**src/rtl/vae_fx_pkg.sv**
```systemverilog
// Q8.8 fixed-point constants, FSM state type and saturating add/sub helpers
// shared by the VAE backward-pass blocks.
package vae_fx_pkg;

    localparam int DW   = 16;
    localparam int FRAC = 8;

    localparam logic [DW-1:0] FX_MAX = 16'h7FFF;
    localparam logic [DW-1:0] FX_MIN = 16'h8000;
    localparam logic [DW-1:0] FX_ONE = 16'h0100;

    typedef enum logic [1:0] {IDLE, RUN, WRITE, DONE} state_t;

    function automatic logic [DW-1:0] sat_add(input logic [DW-1:0] a, input logic [DW-1:0] b);
        logic [DW:0]   s;
        logic [DW-1:0] r;
        s = {a[DW-1], a} + {b[DW-1], b};
        if (s[DW] != s[DW-1]) r = s[DW] ? FX_MIN : FX_MAX;
        else                  r = s[DW-1:0];
        return r;
    endfunction

    function automatic logic [DW-1:0] sat_sub(input logic [DW-1:0] a, input logic [DW-1:0] b);
        logic [DW:0]   s;
        logic [DW-1:0] r;
        s = {a[DW-1], a} - {b[DW-1], b};
        if (s[DW] != s[DW-1]) r = s[DW] ? FX_MIN : FX_MAX;
        else                  r = s[DW-1:0];
        return r;
    endfunction

endpackage

```
**src/rtl/fx_sat_mult.sv**
```systemverilog
// Combinational Q8.8 x Q8.8 multiply: truncate toward -inf, saturate to Q8.8 range.
module fx_sat_mult
    import vae_fx_pkg::*;
(
    input  logic [DW-1:0] a,
    input  logic [DW-1:0] b,
    output logic [DW-1:0] p
);

    logic signed [2*DW-1:0] full;
    logic signed [2*DW-1:0] shifted;

    assign full    = $signed(a) * $signed(b);
    assign shifted = full >>> FRAC;

    // Result fits only if everything above the kept field is a copy of the sign.
    always_comb begin
        if (shifted[2*DW-1:DW-1] == {(DW+1){shifted[2*DW-1]}}) p = shifted[DW-1:0];
        else                                                  p = shifted[2*DW-1] ? FX_MIN : FX_MAX;
    end

endmodule

```
**src/rtl/vae_backward_out_layer.sv**
```systemverilog
// Sequential backward pass for the 2->N_OUT decoder output layer: one shared
// multiplier, seven multiplies per neuron, streamed weight/bias updates.
module vae_backward_out_layer
    import vae_fx_pkg::*;
#(
    parameter int N_OUT = 9
)(
    input  logic                    clk,
    input  logic                    rst,
    input  logic                    start,
    input  logic [DW-1:0]           lr,
    input  logic [DW-1:0]           a1,
    input  logic [DW-1:0]           a2,
    input  logic [N_OUT*DW-1:0]     out_vec,
    input  logic [N_OUT*DW-1:0]     tgt_vec,
    input  logic [2*N_OUT*DW-1:0]   w_vec,
    input  logic [N_OUT*DW-1:0]     b_vec,
    output logic                    busy,
    output logic                    upd_valid,
    output logic [3:0]              upd_idx,
    output logic [DW-1:0]           upd_w1,
    output logic [DW-1:0]           upd_w2,
    output logic [DW-1:0]           upd_b,
    output logic [DW-1:0]           err_a1,
    output logic [DW-1:0]           err_a2,
    output logic                    done
);

    state_t state_reg, state_next;
    logic [3:0] idx_reg;
    logic [2:0] op_reg;

    logic [DW-1:0]         lr_reg, a1_reg, a2_reg;
    logic [N_OUT*DW-1:0]   out_reg, tgt_reg, b_reg;
    logic [2*N_OUT*DW-1:0] w_reg;

    logic [DW-1:0] delta_reg, gw1_reg, gw2_reg, t1_reg, t2_reg, tb_reg;
    logic [DW-1:0] err_a1_reg, err_a2_reg;
    logic [DW-1:0] upd_w1_reg, upd_w2_reg, upd_b_reg;
    logic [3:0]    upd_idx_reg;

    logic [DW-1:0] out_arr [N_OUT];
    logic [DW-1:0] tgt_arr [N_OUT];
    logic [DW-1:0] w1_arr  [N_OUT];
    logic [DW-1:0] w2_arr  [N_OUT];
    logic [DW-1:0] b_arr   [N_OUT];

    for (genvar gi = 0; gi < N_OUT; gi++) begin : g_unpack
        assign out_arr[gi] = out_reg[gi*DW +: DW];
        assign tgt_arr[gi] = tgt_reg[gi*DW +: DW];
        assign w1_arr[gi]  = w_reg[(2*gi)*DW +: DW];
        assign w2_arr[gi]  = w_reg[(2*gi+1)*DW +: DW];
        assign b_arr[gi]   = b_reg[gi*DW +: DW];
    end

    logic          start_ok;
    logic          last_idx;
    logic [DW-1:0] delta_comb, mult_a, mult_b, prod;

    assign start_ok   = start && (state_reg == IDLE || state_reg == DONE);
    assign last_idx   = (idx_reg == 4'(N_OUT-1));
    assign delta_comb = sat_sub(out_arr[idx_reg], tgt_arr[idx_reg]);

    // op0 uses the freshly computed delta; later ops reuse the registered copy.
    always_comb begin
        mult_a = '0;
        mult_b = '0;
        case (op_reg)
            3'd0: begin mult_a = delta_comb; mult_b = a1_reg;           end
            3'd1: begin mult_a = delta_reg;  mult_b = a2_reg;           end
            3'd2: begin mult_a = lr_reg;     mult_b = gw1_reg;          end
            3'd3: begin mult_a = lr_reg;     mult_b = gw2_reg;          end
            3'd4: begin mult_a = lr_reg;     mult_b = delta_reg;        end
            3'd5: begin mult_a = delta_reg;  mult_b = w1_arr[idx_reg];  end
            3'd6: begin mult_a = delta_reg;  mult_b = w2_arr[idx_reg];  end
            default: ;
        endcase
    end

    fx_sat_mult u_mult (
        .a (mult_a),
        .b (mult_b),
        .p (prod)
    );

    always_comb begin
        state_next = state_reg;
        case (state_reg)
            IDLE:    if (start) state_next = RUN;
            RUN:     if (op_reg == 3'd6) state_next = WRITE;
            WRITE:   state_next = last_idx ? DONE : RUN;
            DONE:    state_next = start ? RUN : IDLE;
            default: state_next = IDLE;
        endcase
    end

    always_ff @(posedge clk or negedge rst) begin
        if (!rst) begin
            state_reg   <= IDLE;
            idx_reg     <= '0;
            op_reg      <= '0;
            lr_reg      <= '0;
            a1_reg      <= '0;
            a2_reg      <= '0;
            out_reg     <= '0;
            tgt_reg     <= '0;
            b_reg       <= '0;
            w_reg       <= '0;
            delta_reg   <= '0;
            gw1_reg     <= '0;
            gw2_reg     <= '0;
            t1_reg      <= '0;
            t2_reg      <= '0;
            tb_reg      <= '0;
            err_a1_reg  <= '0;
            err_a2_reg  <= '0;
            upd_w1_reg  <= '0;
            upd_w2_reg  <= '0;
            upd_b_reg   <= '0;
            upd_idx_reg <= '0;
        end else begin
            state_reg <= state_next;
            if (start_ok) begin
                lr_reg     <= lr;
                a1_reg     <= a1;
                a2_reg     <= a2;
                out_reg    <= out_vec;
                tgt_reg    <= tgt_vec;
                w_reg      <= w_vec;
                b_reg      <= b_vec;
                err_a1_reg <= '0;
                err_a2_reg <= '0;
                idx_reg    <= '0;
                op_reg     <= '0;
            end else if (state_reg == RUN) begin
                op_reg <= (op_reg == 3'd6) ? 3'd0 : op_reg + 3'd1;
                case (op_reg)
                    3'd0: begin delta_reg <= delta_comb; gw1_reg <= prod; end
                    3'd1: gw2_reg <= prod;
                    3'd2: t1_reg  <= prod;
                    3'd3: t2_reg  <= prod;
                    3'd4: tb_reg  <= prod;
                    3'd5: err_a1_reg <= sat_add(err_a1_reg, prod);
                    3'd6: begin
                        // Updates land with the WRITE cycle; err uses the old weights.
                        err_a2_reg  <= sat_add(err_a2_reg, prod);
                        upd_idx_reg <= idx_reg;
                        upd_w1_reg  <= sat_sub(w1_arr[idx_reg], t1_reg);
                        upd_w2_reg  <= sat_sub(w2_arr[idx_reg], t2_reg);
                        upd_b_reg   <= sat_sub(b_arr[idx_reg], tb_reg);
                    end
                    default: ;
                endcase
            end else if (state_reg == WRITE && !last_idx) begin
                idx_reg <= idx_reg + 4'd1;
            end
        end
    end

    assign busy      = (state_reg == RUN) || (state_reg == WRITE);
    assign upd_valid = (state_reg == WRITE);
    assign done      = (state_reg == DONE);
    assign upd_idx   = upd_idx_reg;
    assign upd_w1    = upd_w1_reg;
    assign upd_w2    = upd_w2_reg;
    assign upd_b     = upd_b_reg;
    assign err_a1    = err_a1_reg;
    assign err_a2    = err_a2_reg;

endmodule

```
**config.mk**
```make
export PLATFORM = asap7
export DESIGN_NAME = vae_backward_out_layer
export DESIGN_NICKNAME = d
export VERILOG_FILES = /design/src/rtl/vae_fx_pkg.sv /design/src/rtl/fx_sat_mult.sv /design/src/rtl/vae_backward_out_layer.sv
export SDC_FILE = /design/constraint.sdc
export NUM_CORES = 2
export LEC_CHECK = 0
export ABC_AREA = 0
export BUFFER_PORTS_ARGS = -buffer_cell BUFx2_ASAP7_75t_R
export CAP_MARGIN = 5
export CORE_MARGIN = 1.5
export CORE_UTILIZATION = 55
export CORNER = BC
export CTS_CLUSTER_DIAMETER = 30
export DETAILED_ROUTE_END_ITERATION = 7
export GPL_ROUTABILITY_DRIVEN = 1
export MAX_ROUTING_LAYER = M5
export PLACE_DENSITY = 0.88
export SYNTH_ARGS = -nofsm -noshare
export SYNTH_HDL_FRONTEND = slang
export SYNTH_SLANG_ARGS = --single-unit
```
**constraint.sdc**
```tcl
# times in ps, capacitances in fF
create_clock -name clk -period 1720 [get_ports clk]
set_input_delay 344 -clock clk [delete_from_list [all_inputs] [get_ports clk]]
set_output_delay 344 -clock clk [all_outputs]
set_load 10 [all_outputs]
```
==> flow_metrics.env <==
export IMPL_ys_ff_latch=957
export IMPL_wl_m4_microns=5617
export IMPL_final_common_cell="AO21x1"
export IMPL_skew_ps=20.65
export IMPL_cp_start_kind="flop"
export IMPL_synth_top_area_frac=0.3966
export IMPL_holdWs_ps=39.93
export IMPL_die_w_microns=43.78
export IMPL_grt_start_max_net_pins=155
export IMPL_syn_area_per_cell_sq_um=0.1379
export IMPL_route_final_wire_length_microns=27610
export IMPL_m2Wirelength_microns=7639
export IMPL_failed_checks="slew limit"
export IMPL_post_synth_top_area_cell="DFFASRHQNx1"
export IMPL_timing_reg2reg_setup_slack_ps=34
export IMPL_placed_cell_area_sq_mm=0.001004
export IMPL_num_antenna_cells=0
export IMPL_yosysSeqAreaShare=0.3966
export IMPL_crit_type="reg -> reg"
export IMPL_cp_slowest_cell="DFFASRHQNx1"
export IMPL_grt_pass1_vias=61770
export IMPL_cp_endpoint="err_a1[7]"
export IMPL_setup_violations=0
export IMPL_rows=150
export IMPL_end_kind="flop"
export IMPL_min_period_ps=1686
export IMPL_maxSlewViolCount=219
export IMPL_crit_top_cell="MAJx2"
export IMPL_synth_comb_area_leader="compound AO/OA/AOI/OAI gates"
export IMPL_synth_async_sr_flop_share=1.000
export IMPL_clk_path_buf_depth=3
export IMPL_cp_startpoint="idx_reg[0]"
export IMPL_core_sq_mm=0.001651
export IMPL_max_freq_ghz=0.5932
export IMPL_io_pins=858
export IMPL_timing_rr_start="idx_reg[0]"
export IMPL_netlist_area_sq_um=914.8
export IMPL_relSlewSlack=-1.168
export IMPL_grt_pass1_wl_microns=39150
export IMPL_outcome="complete, but fails checks"
export IMPL_port_buffers=857
export IMPL_yosys_area_share_simple=0.1857
export IMPL_grt_use_total=0.2166
export IMPL_timing_rr_end="err_a1[7]"
export IMPL_synth_fa_ha_area_frac=0.07674
export IMPL_critical_path_top_delay_family="adder cells"
export IMPL_cts_sinks=957
export IMPL_htree_levels=2
export IMPL_final_cell_mix="1004 x AO21x1, 957 x DFFASRHQNx1, 957 x TIEHIx1, 859 x BUFx2, 738 x NOR2x1"
export IMPL_die_area_sq_mm=0.001917
export IMPL_cp_arrival_ps=1757
export IMPL_drc=0
export IMPL_hp_class="reg -> reg"
export IMPL_max_cap_viol_count=0
export IMPL_ys_types=52
export IMPL_cp_depth=66
export IMPL_synth_xor_area_frac=0.06023
export IMPL_ys_warn_count=1
export IMPL_cts_tree="built"
export IMPL_clock_latency_ps=95
export IMPL_critical_path_required_ps=1791
export IMPL_r2r_cells=66
export IMPL_cp_num_buf_inv=9
export IMPL_clk_pin_slew_ps=15
export IMPL_finalNetCount=9146
export IMPL_synthToLayoutAreaGrowth_pct=12.64
export IMPL_detailed_place_hpwl_microns=21400
export IMPL_setup_tns_ps=0
export IMPL_period_share=0.9800
export IMPL_max_stage_delay_ps=55
export IMPL_drtPass1Iterations=5
export IMPL_first_iter_violations=2598
export IMPL_cp_max_fo=55
export IMPL_gp_congestion=0.7502
export IMPL_final_util=0.6240
export IMPL_fin_area_sq_mm=0.001030
export IMPL_root_buffer="BUFx8"
export IMPL_final_layout_size_suffix_gt1_frac=0.3387
export IMPL_numCtsBuffers=50
export IMPL_final_hold_viol_count=0
export IMPL_avgRoutedWirePerCell_microns=3.219
export IMPL_yosys_top_cells_area="DFFASRHQNx1 40%, AO21x1 9.6%, NOR2x1 7.1%, AND2x2 5.8%, FAx1 4.8%"
export IMPL_antenna_left=0
export IMPL_num_vias=71070
export IMPL_die_h_microns=43.78
export IMPL_synthCells=6633
export IMPL_largest_reg_flops=288
export IMPL_wl_m3_microns=13100
export IMPL_grt_overflow_total=0
export IMPL_start_util=0.5540
export IMPL_vias_per_cell=8.288
export IMPL_synth_compound_area_frac=0.2079
export IMPL_worst_slew_pin_slew_ps=693.9
export IMPL_synth_flop_cell="DFFASRHQNx1"
## repair_timing
item / 4_1_cts / 5_1_grt
setup endpoints to repair: 16 / 31
pin swaps: 2 / 12
resized for setup: 1 / 5
setup buffers: 5 / 37
hold buffers: 0 / 0
## kinds of logic (layout without fill, tap and decap cells)
logic type,Yosys count,after routing
other cells,1,957
compound gates,1823,1823
xor+xnor,343,343
simple gates,1913,1913
buf+inv,1181,1791
flops,957,957
fa+ha+maj,415,415
## layout make-up
class | instances | area [sq um]
flip-flops and latches | 957 | 362.8
clock buffers | 65 | 17.98
clock inverters | 27 | 4.607
tie cells | 957 | 41.86
fillers | 7377 | 620.8
well taps | 376 | 10.96
inverters | 731 | 32.03
multi-input cells | 4494 | 485.7
repair buffers | 968 | 74.45
## worst min path at each step
stage	startpoint	to	slack, ps	cells past startpoint
floorplan	upd_w1[5]	upd_w1[5]	38	1
global placement	delta_reg[0]	delta_reg[0]	39	1
detailed placement	delta_reg[0]	delta_reg[0]	40	1
CTS	delta_reg[0]	delta_reg[0]	40	1
global route	delta_reg[0]	delta_reg[0]	40	1
finish	delta_reg[0]	delta_reg[0]	40	1
## through the flow
stage          cells  setup WS (ps)
6_report        8575          34.36
3_5_place_dp    8440         -7.135
3_3_place_gp    8439          18.07
5_1_grt         8575         -1.972
2_1_floorplan   7589          106.2
4_1_cts         8537         0.2208
## layer usage
layer,vias up,part of all wire,track usage
M7,-,0,-
M6,0,0,-
M2,38220,0.28,0.3857
M1,23470,-,-
M5,0,0.045,0.03958
M3,8515,0.47,0.3310
M4,873,0.20,0.06263
## Yosys cell counts (all sizes together) (5+ instances only)
master,n
AO21,1010
DFFASRHQN,957
NOR2,738
INV,731
AND2,607
BUF,450
NAND2,265
XNOR2,243
OA21,219
FA,216
MAJ,199
OA211,169
XOR2,100
OR3,86
AND3,84
OAI21,77
OA22,76
AO221,72
AO32,57
OR4,52
OR2,39
AOI21,37
OAI22,35
OA222,16
AND4,15
OA31,13
NOR3,10
OA33,9
AOI211,7
OR5,7
AO22,6
AND5,5
AO211,5
AOI221,5
AOI22,5
NAND3,5
Power is left out: the tool's default activity adds up to more than one toggle a clock period on the data nets, which glitch-free logic cannot reach.
